## src/rtl/dco_pkg.sv

```systemverilog
// ============================================================================
// Module      : dco_pkg
// Description : Shared DCO period/code constants, period-to-code decoder and
//               period-meter state encoding.
// Revision    : 1.0 - initial release
// ============================================================================
`default_nettype none

package dco_pkg;

    // DCO period values N (half-period is N+1 clk cycles) and their codes
    localparam logic [15:0] c_N_CODE7 = 16'd10;
    localparam logic [15:0] c_N_CODE6 = 16'd9;
    localparam logic [15:0] c_N_CODE5 = 16'd8;
    localparam logic [15:0] c_N_CODE4 = 16'd7;
    localparam logic [15:0] c_N_CODE3 = 16'd6;
    localparam logic [15:0] c_N_CODE2 = 16'd5;
    localparam logic [15:0] c_N_CODE1 = 16'd4;
    localparam logic [15:0] c_N_CODE0 = 16'd3;
    localparam logic [15:0] c_N_ZERO  = 16'd50;

    localparam logic [7:0] c_CODE7 = 8'b1000_0000;
    localparam logic [7:0] c_CODE6 = 8'b0100_0000;
    localparam logic [7:0] c_CODE5 = 8'b0010_0000;
    localparam logic [7:0] c_CODE4 = 8'b0001_0000;
    localparam logic [7:0] c_CODE3 = 8'b0000_1000;
    localparam logic [7:0] c_CODE2 = 8'b0000_0100;
    localparam logic [7:0] c_CODE1 = 8'b0000_0010;
    localparam logic [7:0] c_CODE0 = 8'b0000_0001;
    localparam logic [7:0] c_CODE_ZERO = 8'b0000_0000;

    typedef enum logic [1:0] {
        IDLE  = 2'd0,
        ARMED = 2'd1,
        TRACK = 2'd2
    } meter_state_t;

    // Returns {err, code}; unmapped periods give err=1 with a zero code
    function automatic logic [8:0] period_to_code(input logic [15:0] n);
        logic [8:0] result;
        result = {1'b1, 8'h00};
        case (n)
            c_N_CODE7: result = {1'b0, c_CODE7};
            c_N_CODE6: result = {1'b0, c_CODE6};
            c_N_CODE5: result = {1'b0, c_CODE5};
            c_N_CODE4: result = {1'b0, c_CODE4};
            c_N_CODE3: result = {1'b0, c_CODE3};
            c_N_CODE2: result = {1'b0, c_CODE2};
            c_N_CODE1: result = {1'b0, c_CODE1};
            c_N_CODE0: result = {1'b0, c_CODE0};
            c_N_ZERO:  result = {1'b0, c_CODE_ZERO};
            default:   result = {1'b1, 8'h00};
        endcase
        return result;
    endfunction

endpackage

`default_nettype wire

```

## src/rtl/dco_sync_edge.sv

```systemverilog
// ============================================================================
// Module      : dco_sync_edge
// Description : Two-flop synchroniser for sig_in followed by a registered
//               both-edge detector (edge_det is a one-cycle pulse).
// Revision    : 1.0 - initial release
// ============================================================================
`default_nettype none

module dco_sync_edge (
    input  logic clk,
    input  logic resetn,
    input  logic sig_in,
    output logic edge_det
);

    logic r_sync1;
    logic r_sync2;
    logic r_prev;
    logic r_edge;

    always_ff @(posedge clk or negedge resetn) begin
        if (!resetn) begin
            r_sync1 <= 1'b0;
            r_sync2 <= 1'b0;
            r_prev  <= 1'b0;
            r_edge  <= 1'b0;
        end else begin
            r_sync1 <= sig_in;
            r_sync2 <= r_sync1;
            r_prev  <= r_sync2;
            r_edge  <= r_sync2 ^ r_prev;
        end
    end

    assign edge_det = r_edge;

endmodule

`default_nettype wire

```

## src/rtl/dco_period_meter.sv

```systemverilog
// ============================================================================
// Module      : dco_period_meter
// Description : Measures the edge-to-edge interval of a DCO waveform, decodes
//               it to the DCO code, tracks lock/timeout, valid/ready output.
// Revision    : 1.0 - initial release
// ============================================================================
`default_nettype none

module dco_period_meter
    import dco_pkg::*;
#(
    parameter int CNT_W      = 8,
    parameter int LOCK_COUNT = 4,
    parameter int TIMEOUT    = 200
) (
    input  logic             clk,
    input  logic             resetn,
    input  logic             ena,
    input  logic             sig_in,
    output logic             meas_valid,
    input  logic             meas_ready,
    output logic [CNT_W-1:0] half_period,
    output logic [7:0]       code_out,
    output logic             code_err,
    output logic             locked,
    output logic             timeout,
    output logic             overrun
);

    localparam logic [CNT_W-1:0] c_TIMEOUT    = CNT_W'(TIMEOUT);
    localparam logic [CNT_W-1:0] c_TIMEOUT_M1 = CNT_W'(TIMEOUT - 1);
    localparam logic [CNT_W-1:0] c_CNT_MAX    = '1;
    localparam logic [CNT_W-1:0] c_ONE        = CNT_W'(1);
    localparam logic [3:0]       c_LOCK       = 4'(LOCK_COUNT);

    logic             w_edge;
    meter_state_t     r_state,   w_state_nxt;
    logic [CNT_W-1:0] r_cnt,     w_cnt_nxt;
    logic [CNT_W-1:0] r_last_l,  w_last_l_nxt;
    logic [3:0]       r_match,   w_match_nxt;
    logic             r_valid,   w_valid_nxt;
    logic [CNT_W-1:0] r_half,    w_half_nxt;
    logic [7:0]       r_code,    w_code_nxt;
    logic             r_err,     w_err_nxt;
    logic             r_locked,  w_locked_nxt;
    logic             r_timeout, w_timeout_nxt;
    logic             r_overrun, w_overrun_nxt;
    logic             w_meas;
    logic [CNT_W-1:0] w_l;
    logic [CNT_W-1:0] w_n;
    logic [8:0]       w_dec;

    dco_sync_edge u_sync_edge (
        .clk      (clk),
        .resetn   (resetn),
        .sig_in   (sig_in),
        .edge_det (w_edge)
    );

    assign w_l   = (r_cnt == c_CNT_MAX) ? c_CNT_MAX : r_cnt + c_ONE;
    assign w_n   = w_l - c_ONE;
    assign w_dec = period_to_code(16'(w_n));

    always_comb begin
        w_state_nxt   = r_state;
        w_cnt_nxt     = (r_cnt == c_TIMEOUT) ? r_cnt : r_cnt + c_ONE;
        w_last_l_nxt  = r_last_l;
        w_match_nxt   = r_match;
        w_locked_nxt  = r_locked;
        w_timeout_nxt = r_timeout;
        w_meas        = 1'b0;

        case (r_state)
            IDLE: begin
                w_cnt_nxt = r_cnt;
                if (w_edge) begin
                    w_state_nxt   = ARMED;
                    w_cnt_nxt     = '0;
                    w_timeout_nxt = 1'b0;
                end
            end
            ARMED, TRACK: begin
                if (w_edge) begin
                    w_state_nxt   = TRACK;
                    w_cnt_nxt     = '0;
                    w_timeout_nxt = 1'b0;
                    w_meas        = 1'b1;
                    w_last_l_nxt  = w_l;
                    if (r_state == TRACK && w_l == r_last_l)
                        w_match_nxt = (r_match >= c_LOCK) ? c_LOCK : r_match + 4'd1;
                    else
                        w_match_nxt = 4'd1;
                    w_locked_nxt = (w_match_nxt == c_LOCK);
                end else if (r_cnt == c_TIMEOUT_M1) begin
                    // Counter reaches TIMEOUT on this edge: input is dead
                    w_state_nxt   = IDLE;
                    w_timeout_nxt = 1'b1;
                    w_locked_nxt  = 1'b0;
                    w_match_nxt   = 4'd0;
                end
            end
            default: begin
                w_state_nxt = IDLE;
            end
        endcase

        w_valid_nxt   = r_valid;
        w_overrun_nxt = 1'b0;
        w_half_nxt    = r_half;
        w_code_nxt    = r_code;
        w_err_nxt     = r_err;
        if (w_meas) begin
            w_valid_nxt   = 1'b1;
            w_overrun_nxt = r_valid && !meas_ready;
            w_half_nxt    = w_l;
            w_code_nxt    = w_dec[7:0];
            w_err_nxt     = w_dec[8];
        end else if (r_valid && meas_ready) begin
            w_valid_nxt = 1'b0;
        end

        if (!ena) begin
            w_state_nxt   = IDLE;
            w_cnt_nxt     = '0;
            w_match_nxt   = 4'd0;
            w_locked_nxt  = 1'b0;
            w_timeout_nxt = 1'b0;
            w_valid_nxt   = 1'b0;
            w_overrun_nxt = 1'b0;
            w_half_nxt    = '0;
            w_code_nxt    = 8'h00;
            w_err_nxt     = 1'b0;
        end
    end

    always_ff @(posedge clk or negedge resetn) begin
        if (!resetn) begin
            r_state   <= IDLE;
            r_cnt     <= '0;
            r_last_l  <= '0;
            r_match   <= 4'd0;
            r_valid   <= 1'b0;
            r_half    <= '0;
            r_code    <= 8'h00;
            r_err     <= 1'b0;
            r_locked  <= 1'b0;
            r_timeout <= 1'b0;
            r_overrun <= 1'b0;
        end else begin
            r_state   <= w_state_nxt;
            r_cnt     <= w_cnt_nxt;
            r_last_l  <= w_last_l_nxt;
            r_match   <= w_match_nxt;
            r_valid   <= w_valid_nxt;
            r_half    <= w_half_nxt;
            r_code    <= w_code_nxt;
            r_err     <= w_err_nxt;
            r_locked  <= w_locked_nxt;
            r_timeout <= w_timeout_nxt;
            r_overrun <= w_overrun_nxt;
        end
    end

    assign meas_valid  = r_valid;
    assign half_period = r_half;
    assign code_out    = r_code;
    assign code_err    = r_err;
    assign locked      = r_locked;
    assign timeout     = r_timeout;
    assign overrun     = r_overrun;

endmodule

`default_nettype wire
```

## config.mk

```make
export PLATFORM = asap7
export DESIGN_NAME = dco_period_meter
export DESIGN_NICKNAME = d
export VERILOG_FILES = /design/src/rtl/dco_pkg.sv /design/src/rtl/dco_sync_edge.sv /design/src/rtl/dco_period_meter.sv
export SDC_FILE = /design/constraint.sdc
export NUM_CORES = 1
export LEC_CHECK = 0
export BUFFER_PORTS_ARGS = -buffer_cell BUFx4_ASAP7_75t_R
export CORE_MARGIN = 1.2
export CORE_UTILIZATION = 60
export CORNER = WC
export DETAILED_ROUTE_END_ITERATION = 6
export HOLD_SLACK_MARGIN = 12.0
export PLACE_DENSITY = 0.86
export RECOVER_POWER = 100
export SLEW_MARGIN = 20
export SYNTH_ARGS = -nofsm -noshare
export SYNTH_HDL_FRONTEND = slang
export SYNTH_HIERARCHICAL = 1
export SYNTH_MINIMUM_KEEP_SIZE = 0
export SYNTH_SLANG_ARGS = --single-unit
export TNS_END_PERCENT = 30
```

## constraint.sdc

```tcl
# times in ps, capacitances in fF
create_clock -name clk -period 775 [get_ports clk]
set_input_delay 155 -clock clk [delete_from_list [all_inputs] [get_ports clk]]
set_output_delay 155 -clock clk [all_outputs]
set_load 1 [all_outputs]
```

Yosys cells after proc, flatten, opt, wreduce, memory -nomap -nowiden
Cells that the tools add are included.
W data, S select, Z words.
Operators by class
  $add $sub $neg: 3
  magnitude comparators: 1
  eq/ne operators: 23
  muxes and demuxes: 42
  bitwise logic cells: 1
  reductions and logical operators: 10
Operator list (number)
  $pmux W9 S9: 1
  $mux W8: 9
  $eq A8 B3 Y1 const B: 4
  $mux W4: 8
  $eq A8 B4 Y1 const B: 3
  $eq A8 B8 Y1 const B: 3
  $mux W1: 17
  $pmux W8 S2: 1
  $ne A3 B1 Y1 const B: 3
  $add A8 B1 Y8 const B: 1
  $eq A8 B2 Y1 const B: 1
  $eq A8 B6 Y1 const B: 1
  $eq A8 B8 Y1: 1
  $mux W2: 4
  $sub A8 B1 Y8 const B: 1
  $reduce_and A2 Y1: 3
  $add A4 B1 Y4 const B: 1
  $eq A4 B3 Y1 const B: 1
  $ge A4 B3 Y1 const B: 1
  $ne A2 B1 Y1 const B: 2
  $ne A4 B3 Y1 const B: 1
  $pmux W2 S2: 1
  $logic_and A1 B1 Y1: 3
  $ne A3 B2 Y1 const B: 1
  8 further kinds: 8
Word-level totals
  flip-flop bits (word level): 47
  input bits: 5
  output and inout bits: 21
  word-level logic and storage cells: 95

Logic depth before layout (Yosys ltp)
Gate-level depths: netlist (run 1).
  word-level depth: 11
  gate-level depth with buffers: 10

Modules after synthesis
Netlist (run 1), hierarchy kept.
Modules (own cells, without submodules)
  dco_period_meter: times used 1, cells each 259, area each 35.634 µm²
  dco_sync_edge: times used 1, cells each 9, area each 1.866 µm²

Least setup slack after synthesis (run 1)
No wires, ideal clock.
  path type: reg2reg
  start: register r_cnt[2]
  end: register r_match[2]
  arrival: 525.3 ps
  path slack: 216.7 ps
  stages on the path, launching flop included: 10
  buffers on the path: 2
  path through: DFFASRHQNx1 -> BUFx3 -> OR3x1 -> OR4x1 -> AO21x1 -> XNOR2x2 -> AND5x1 -> AND4x2 -> AO32x1 -> BUFx3
Between the ends
  cells in the longest elaborated chain, start to end: 10
  elaborated cells between the ends (all ways): 14
  classes of those cells: 1 x add/sub; 4 x eq/ne; 7 x mux; 2 x reduce/logical
RTL lines
  start: declaration: line dco_period_meter.sv:38  | logic [CNT_W-1:0] r_cnt, w_cnt_nxt;
  start signal: assignment: line dco_period_meter.sv:151  | r_cnt <= w_cnt_nxt;
  $add A8 B1 Y8 / $eq A8 B8 Y1 (equally long branches): line dco_period_meter.sv:60  | assign w_l = (r_cnt == c_CNT_MAX) ? c_CNT_MAX : r_cnt + c_ONE;
  $mux W8: line dco_period_meter.sv:60
  $eq A8 B8 Y1: line dco_period_meter.sv:89  | if (r_state == TRACK && w_l == r_last_l)
  $logic_and A1 B1 Y1: line dco_period_meter.sv:89
  $mux W4: line dco_period_meter.sv:89
  $mux W4: line dco_period_meter.sv:83  | if (w_edge) begin
  $mux W4: line dco_period_meter.sv:73  | case (r_state)
  $mux W4: line dco_period_meter.sv:83
  $mux W4: line dco_period_meter.sv:73
  $mux W4: line dco_period_meter.sv:122  | if (!ena) begin
  end signal: assignment: line dco_period_meter.sv:153  | r_match <= w_match_nxt;
  end: declaration: line dco_period_meter.sv:40  | logic [3:0] r_match, w_match_nxt;
Parallel ways exist; a longest one is shown, timed or not. The select of a mux whose other input is x is not followed.
A chain may end at the register's enable or synchronous reset.

Worst setup path in the final report (run 1)
  start: register r_cnt[3]
  end: register r_match[2]
The elaborated chain is that of the path after synthesis.

==> flow_summary.toml, run 1 <==
[run_status]
status = "completed"

[clock_tree]
cts_buffers = 5
clkLatencyLatePin_ps = 84
clockRootBuffer = "BUFx2"
htree_levels = 2
cts_sinks = 45
holdBufCountCts = 0
clock_path_buffers = 2
postCtsSetupBuffers = 0
cts_tree = "done"
cts_resized = 0
clk_pin_slew_ps = 65

[sta]
tns_ps = 0
period_needed_ps = 610
finalCritPeriodShare_pct = 78.7
final.setup_skew_ps = 9.36
fmax_mhz = 1640
maxSlewHeadroom_pct = 8.23
worst_pin_slew_ps = 294
finalSetupViolCount = 0
maxSlewViolCount = 0
hold_viol = 0
layout_setup_ws_ps = 165
rsz0062_at_grt = "no"

[critical_path]
arrival_ps = 668
worst-path-buf-inv = 0
worst_path_max_delay_cell = "DFFASRHQNx1"
crit_path_end_kind = "flop"
critPathLaunchType = "flop"
critPathKind = "flop to flop"
slowest_delay_ps = 162
critPathRequiredTime_ps = 832
path_max_fanout = 14
crit_family = "simple AND/OR/NAND/NOR gates"
crit_chain = "OR5x1, OR2x2, AO33x2, NOR3x1, AND5x1, AND4x2, AO32x1"

[synth]
yosysUniqueCellTypes = 32
synth_top_area_cell = "DFFASRHQNx1"
yosysSeqAreaShare_pct = 45.5
synth.most_common_cell = "DFFASRHQNx1"
yosys_register_bits = 45
syn-cell-area_um2 = 37.5
synth_xor_area_share_pct = 3.46
ys_top_cells_by_area = "DFFASRHQNx1 45%, INVx1 4.9%, AO21x1 4.7%, OA21x2 4.6%, NAND2x1 4.0%"
synth_comb_area_leader = "compound AO/OA/AOI/OAI gates"
synth_adder_area_share_pct = 0
async_flop_share_pct = 100
synth_warnings = 33
synth_compound_area_share_pct = 20.5
netlist_instances = 268
avgSynthCellArea_um2 = 0.140
synthSimpleGateAreaFrac_pct = 20.0
yosys-top-cells-count = "45 x DFFASRHQNx1, 42 x INVx1, 20 x AO21x1"
synth_ff_type = "DFFASRHQNx1"
yosysTopAreaCellShare_pct = 45.5

[floorplan]
die_w_um = 10.3
start_util_pct = 63.3
die_h_um = 10.3
core_area_um2 = 59.2
dieArea_um2 = 106
num_rows = 28
pin_count = 26

[hold_path]
hold_class = "flop to flop"

[place]
place_area_um2 = 41.6
routabilityCongestion = 0.551
io_buffer_count = 25
dpl.hpwl_um = 483
dp_slack_ps = 176

[global_route]
first_global_vias = 2300
m3_usage_pct = 15.8
top_usage_layer = "M2"
grt_usage_pct = 7.84
grtUsagem2_pct = 18.0
use_m4_pct = 2.23
grt_overflow_total = 0
grt_pass1_wl_mm = 1.10
grt_start_max_net_pins = 46

[layout]
syn_to_final_growth_pct = 12.7
fin_util_pct = 71.4
antenna_cells = 0
layout-drive-gt1-share_pct = 24.4
design_area_um2 = 42.3
final_nets = 328

[detailed_routing]
dr.pass1.iters = 4
wire_per_inst_um = 1.73
ant_nets = 0
drc_errors = 0
vias_per_cell = 6.63
vias = 2519
wl_um = 658
drtIter0Drc = 71

[power_and_ir_drop]
ir_drop_mv = 0.858
powerDensity_nw_per_um2 = 2570
leakage_nw = 471
power.total_uw = 109

[job]
cap_violations = 0
## where the power goes
part,total [mW],internal [mW],switching [mW]
logic,0.0327,0.0170,0.0154
clock network,0.0272,0.00962,0.0175
registers,0.0490,0.0430,0.00591
## final timing paths
path                                      from                  end  slack (ps)  cells past startpoint
setup / recovery                      r_cnt[3]           r_match[2]         165                      7
hold / removal             u_sync_edge/r_sync1  u_sync_edge/r_sync2          69                      1
setup reg to reg                      r_cnt[3]           r_match[2]         165                      7
hold reg to reg            u_sync_edge/r_sync1  u_sync_edge/r_sync2          69                      1
max in group asynchronous               resetn             r_cnt[2]         584                      1
min in group asynchronous               resetn          code_out[5]         122                      1
## registers in the layout, indices dropped and copies added, names as in the netlist, 2 cells and up
name         cells
code_out         8
half_period      8
r_cnt            8
r_last_l         8
r_match          3
r_state          2
## metrics by stage
| stage | hold WS (ps) | cells |
|---|---|---|
| global placement | 69.2 | 372 |
| CTS | 68.2 | 380 |
| floorplan | 67.2 | 311 |
| global route | 61.4 | 380 |
| finish | 69.0 | 380 |
| detailed placement | 72.2 | 372 |
## placed cells by master (no fill, tap or decap)
cell,netlist,final
AND4x2,1,1
AO22x1,2,2
AO21x1,20,20
NOR3x1,1,1
NAND2x1,17,17
INVx4,0,1
TIEHIx1,2,45
OR2x2,3,3
OAI21x1,8,8
BUFx4,0,24
AND3x1,8,8
OR4x1,3,3
INVx1,42,42
NOR2x1,13,13
DFFASRHQNx1,45,45
OR4x2,1,1
OA21x2,17,17
BUFx2,10,7
OAI22x1,7,7
OR5x1,2,2
XOR2x1,1,1
OR3x1,13,13
XNOR2x2,4,4
BUFx8,0,1
AND4x1,2,2
AND5x1,6,6
OA211x2,2,2
AOI21x1,4,4
INVx3,0,1
AO32x1,6,6
AND2x2,8,8
XOR2x2,3,3
AO33x2,4,4
OR2x4,2,2
## per-layer routing
layer  vias to the layer above  wire, um
M7                           -         0
M4                          14        67
M1                         966         -
M3                         159       335
M6                           0         0
M2                        1380       241
M5                           0        13
## cells by family after synthesis
logic type / count (synthesis)
simple gates: 80
xor+xnor: 8
flops: 45
buf+inv: 63
compound gates: 70
other cells: 2
## layout make-up
class / count / area, um^2
clock buffer: 6 / 0.539
clock inverter: 2 / 0.160
fill: 307 / 16.9
inverter: 42 / 1.84
multi-input combinational: 158 / 16.5
sequential: 45 / 17.1
tap: 56 / 1.63
tie: 45 / 1.97
timing repair buffer: 26 / 2.60
(Power assumes the default switching activity.)
==> run 2: changes to the inputs <==
CORE_UTILIZATION = 59   (was 60)
PLACE_DENSITY = 0.85   (was 0.86)
clock period = 590 ps   (was 775 ps; I/O delays follow)
==> run 2 against run 1 <==
Compared with the run above: fmax up 11%; sequential share of layout area fell by 0.96 points; via count up 5.0%; sequential power is 30% higher; clock-buffer cell count is 1 higher; clock power rose by 53%; die area grew 1.3%; routed wire length grew 8.2%; total power is 38% higher; worst hold slack worse by 34 ps; critical path type unchanged.
==> flow_summary.toml, run 2 (synthesized netlist as in run 1, its figures left out) <==
[detailed_routing]
dr_wl_m3_um = 376
vias_per_cell = 6.74
wl_um = 712
ant_nets = 0
wl_m2_um = 250
drc_errors = 0
drtIter0Drc = 53
dr.pass1.iters = 3
m4_length_um = 73
vias = 2644
wire_per_inst_um = 1.82

[sta]
fmax_mhz = 1810
maxSlewHeadroom_pct = 5.98
final.setup_skew_ps = 10.1
hold_ws_ps = 34.9
tns_ps = 0
period_needed_ps = 551
finalSetupViolCount = 0
worst_pin_slew_ps = 301
finalCritPeriodShare_pct = 93.5
rsz0062_at_grt = "no"
hold_viol = 0
maxSlewViolCount = 0

[power_and_ir_drop]
powerDensity_nw_per_um2 = 3460
leakage_nw = 494
power.total_uw = 150
ir_drop_mv = 1.20

[global_route]
grt_start_max_net_pins = 46
grt_overflow_total = 0
first_global_vias = 2461
grt_pass1_wl_mm = 1.17
grt_usage_pct = 8.24

[place]
io_buffer_count = 25
routabilityCongestion = 0.563
dpl.hpwl_um = 543

[critical_path]
critPathKind = "flop to flop"
worst_r2r_startpoint = "r_cnt[3]"
r2r-end = "r_match[1]"
path_max_fanout = 7
crit_chain = "OR4x2, NOR2x1, AO21x1, XOR2x2, AND5x1, AND4x2, AO32x1"
critPathLaunchType = "flop"
reg2reg_depth = 7
rrSetupSlack_ps = 39
slowest_delay_ps = 134
critPathRequiredTime_ps = 648
crit_path_end_kind = "flop"
worst_path_max_delay_cell = "DFFASRHQNx1"
arrival_ps = 609

[floorplan]
core_area_um2 = 59.6
start_util_pct = 62.9
die_h_um = 10.4
dieArea_um2 = 108
num_rows = 28
die_w_um = 10.4
pin_count = 26

[hold_path]
hp-start = "sig_in"
whs_endpoint = "u_sync_edge/r_sync1"
hold-path-cell-count = 1
hold_class = "primary input to flop"

[layout]
syn_to_final_growth_pct = 15.5
layout-drive-gt1-share_pct = 27.1
regArea_um2 = 17.1
mostFrequentLayoutCells = "45 x DFFASRHQNx1, 45 x TIEHIx1, 42 x INVx1"
final_nets = 340
antenna_cells = 0
nFillCells = 314
multi_input_area_um2 = 16.5
fin_util_pct = 72.7

[clock_tree]
clockRootBuffer = "BUFx2"
cts_resized = 0
postCtsSetupBuffers = 0
clkLatencyLatePin_ps = 84
cts_tree = "done"
cts_buffers = 5
holdBufCountCts = 0
htree_levels = 2
clock_path_buffers = 2
cts_sinks = 45
clk_pin_slew_ps = 66

[job]
cap_violations = 0

[run_status]
status = "completed"
-- run 2: cell types whose count changed in the layout (fill, tap and decap cells not counted) --
cell | previous run | this run
BUFx2 | 7 | 19
BUFx10 | 0 | 2
BUFx8 | 1 | 0
INVx3 | 1 | 0
-- run 2: worst max-delay path: cells and delay by family, from the launching register on --
family          cells  cell delay, ps
xor+xnor            1              38
simple gates        4             263
flops               1             134
compound gates      2              88
-- run 2: per-layer routing --
metal / vias to the layer above / GRT usage [%] / part of all wire [%]
M7: - / 0 / 0
M3: 180 / 17.6 / 53
M6: 0 / 0 / 0
M4: 15 / 2.29 / 10
M5: 0 / 1.57 / 1.5
M1: 991 / - / -
M2: 1458 / 18.3 / 35
-- run 2: how the worst max path moves through the flow --
stage / start / endpoint / cells after the start
6_report: r_cnt[3] / r_match[1] / 7
4_1_cts: r_cnt[3] / r_match[1] / 7
3_3_place_gp: r_cnt[3] / r_match[2] / 7
3_5_place_dp: r_cnt[3] / r_match[1] / 7
2_1_floorplan: r_cnt[2] / r_match[2] / 9
5_1_grt: r_cnt[3] / r_match[2] / 7
-- run 2: power by group --
group	internal (mW)	total, mW	switching (mW)
logic	0.0227	0.0446	0.0216
clock network	0.0187	0.0417	0.0229
registers	0.0564	0.0637	0.00715
-- run 2: area by class of cell --
cell class,instances,area share [%]
clock inverters,1,0.202
inverters,42,4.24
well taps,56,3.77
repair buffers,38,8.01
flip-flops and latches,45,39.4
multi-input cells,158,38.0
clock buffers,7,1.78
tie cells,45,4.55
-- run 2: through the flow --
step	worst slack [ps]	instances	area [um^2]
2_1_floorplan	31.7	311	39.4
6_report	38.6	392	43.3
5_1_grt	31.7	392	43.3
4_1_cts	44.5	392	43.3
3_5_place_dp	55.3	384	42.5
3_3_place_gp	63.8	384	42.5
==> run 3: changes to the inputs <==
CORE_UTILIZATION = 61   (was 59)
CTS_BUF_LIST = BUFx2_ASAP7_75t_R BUFx4_ASAP7_75t_R BUFx8_ASAP7_75t_R   (was not set)
PLACE_DENSITY = 0.87   (was 0.85)
==> run 3 against run 2 <==
Compared with the run above: non-clock buffer count stayed put; fmax increased by 0.12%; register-to-register slack barely moved; die area decreased by 2.5%; cell count stayed put; critical endpoint is now r_match[2]; largest cell class unchanged.
==> flow_summary.toml, run 3 (synthesized netlist as in run 1, its figures left out) <==
[critical_path]
path_max_fanout = 5
crit_chain = "OR3x1, OR4x1, AO21x1, XNOR2x2, AND5x1, AND4x2, AO32x1"
crit_path_end_kind = "flop"
rrSetupSlack_ps = 39
critPathRequiredTime_ps = 651
worstSetupStartpoint = "r_cnt[1]"
critPathKind = "flop to flop"
worst_r2r_startpoint = "r_cnt[1]"
slowest_delay_ps = 129
reg2reg_depth = 7
worst_path_max_delay_cell = "DFFASRHQNx1"
critPathLaunchType = "flop"
arrival_ps = 611

[layout]
antenna_cells = 0
final_nets = 340
syn_to_final_growth_pct = 15.0
mostFrequentLayoutCells = "45 x DFFASRHQNx1, 45 x TIEHIx1, 42 x INVx1"
layout-drive-gt1-share_pct = 27.1

[power_and_ir_drop]
leakage_nw = 490
power.total_uw = 143
powerDensity_nw_per_um2 = 3320
ir_drop_mv = 1.18

[clock_tree]
cts_sinks = 45
clkLatencyLatePin_ps = 86
clock_path_buffers = 2
htree_levels = 2
cts_tree = "done"
holdBufCountCts = 0
postCtsSetupBuffers = 0
cts_resized = 0
clockRootBuffer = "BUFx2"
clk_pin_slew_ps = 71
cts_buffers = 5

[global_route]
grt_overflow_total = 0
first_global_vias = 2365
grt_usage_pct = 8.44
grt_pass1_wl_mm = 1.12
grt_start_max_net_pins = 46

[place]
io_buffer_count = 25
dpl.hpwl_um = 517
routabilityCongestion = 0.568

[floorplan]
die_h_um = 10.2
num_rows = 28
core_area_um2 = 58.8
die_w_um = 10.2
start_util_pct = 63.8
dieArea_um2 = 105
pin_count = 26

[sta]
rsz0062_at_grt = "no"
period_needed_ps = 551
fmax_mhz = 1820
tns_ps = 0
hold_ws_ps = 27.5
finalSetupViolCount = 0
finalCritPeriodShare_pct = 93.3
worst_pin_slew_ps = 295
maxSlewHeadroom_pct = 7.70
maxSlewViolCount = 0
final.setup_skew_ps = 9.35
hold_viol = 0

[detailed_routing]
ant_nets = 0
drtIter0Drc = 61
dr.pass1.iters = 4
wire_per_inst_um = 1.74
vias_per_cell = 6.68
vias = 2617
drc_errors = 0
wl_um = 683

[run_status]
status = "completed"

[hold_path]
hp-start = "sig_in"
hold-path-cell-count = 1
hold_class = "primary input to flop"

[job]
cap_violations = 0
run 3: cell type report:
type	instances	area, um^2
clock inverters	3	0.321
clock buffers	5	0.365
fillers	293	15.7
flip-flops and latches	45	17.1
well taps	56	1.63
multi-input cells	158	16.5
tie cells	45	1.97
inverters	42	1.84
repair buffers	38	3.47
run 3: path summary, 6_finish.rpt:
kind | endpoint
max | r_match[2]
min | u_sync_edge/r_sync1
max reg2reg | r_match[2]
min reg2reg | u_sync_edge/r_sync2
max in group asynchronous | code_out[0]
min in group asynchronous | r_state[0]
run 3: worst max-delay path: cells and delay by family, from the launching register on:
family	cells	cell delay, ps
AOI/OAI and AO/OA	2	86
xor gates and xnor gates	1	44
DFF	1	129
and+or+nand+nor	4	267
run 3: routing by layer:
layer  vias to the layer above  wire [um]  global-route usage, %
M1                         991          -                      -
M2                        1437        232                   17.9
M3                         172        359                   18.4
M4                          17         78                   2.83
M5                           0         12                   1.74
M6                           0          0                      0
M7                           -          0                      0
run 3: power breakdown:
group / total (mW) / switching (mW) / internal [mW] / leakage (nW)
logic: 0.0445 / 0.0215 / 0.0226 / 390
clock network: 0.0350 / 0.0252 / 0.00983 / 10.4
registers: 0.0636 / 0.00710 / 0.0564 / 89.4
total: 0.143 / 0.0538 / 0.0889 / 490
run 3: metrics by stage:
stage | worst slack (ps) | area, um^2 | util (%) | instances
CTS | 38.8 | 43.2 | 73.4 | 392
global placement | 62.1 | 42.5 | 72.2 | 384
detailed placement | 54.8 | 42.5 | 72.2 | 384
floorplan | 31.7 | 39.4 | - | 311
finish | 39.2 | 43.1 | 73.4 | 392
global route | 27.5 | 43.1 | 73.4 | 392
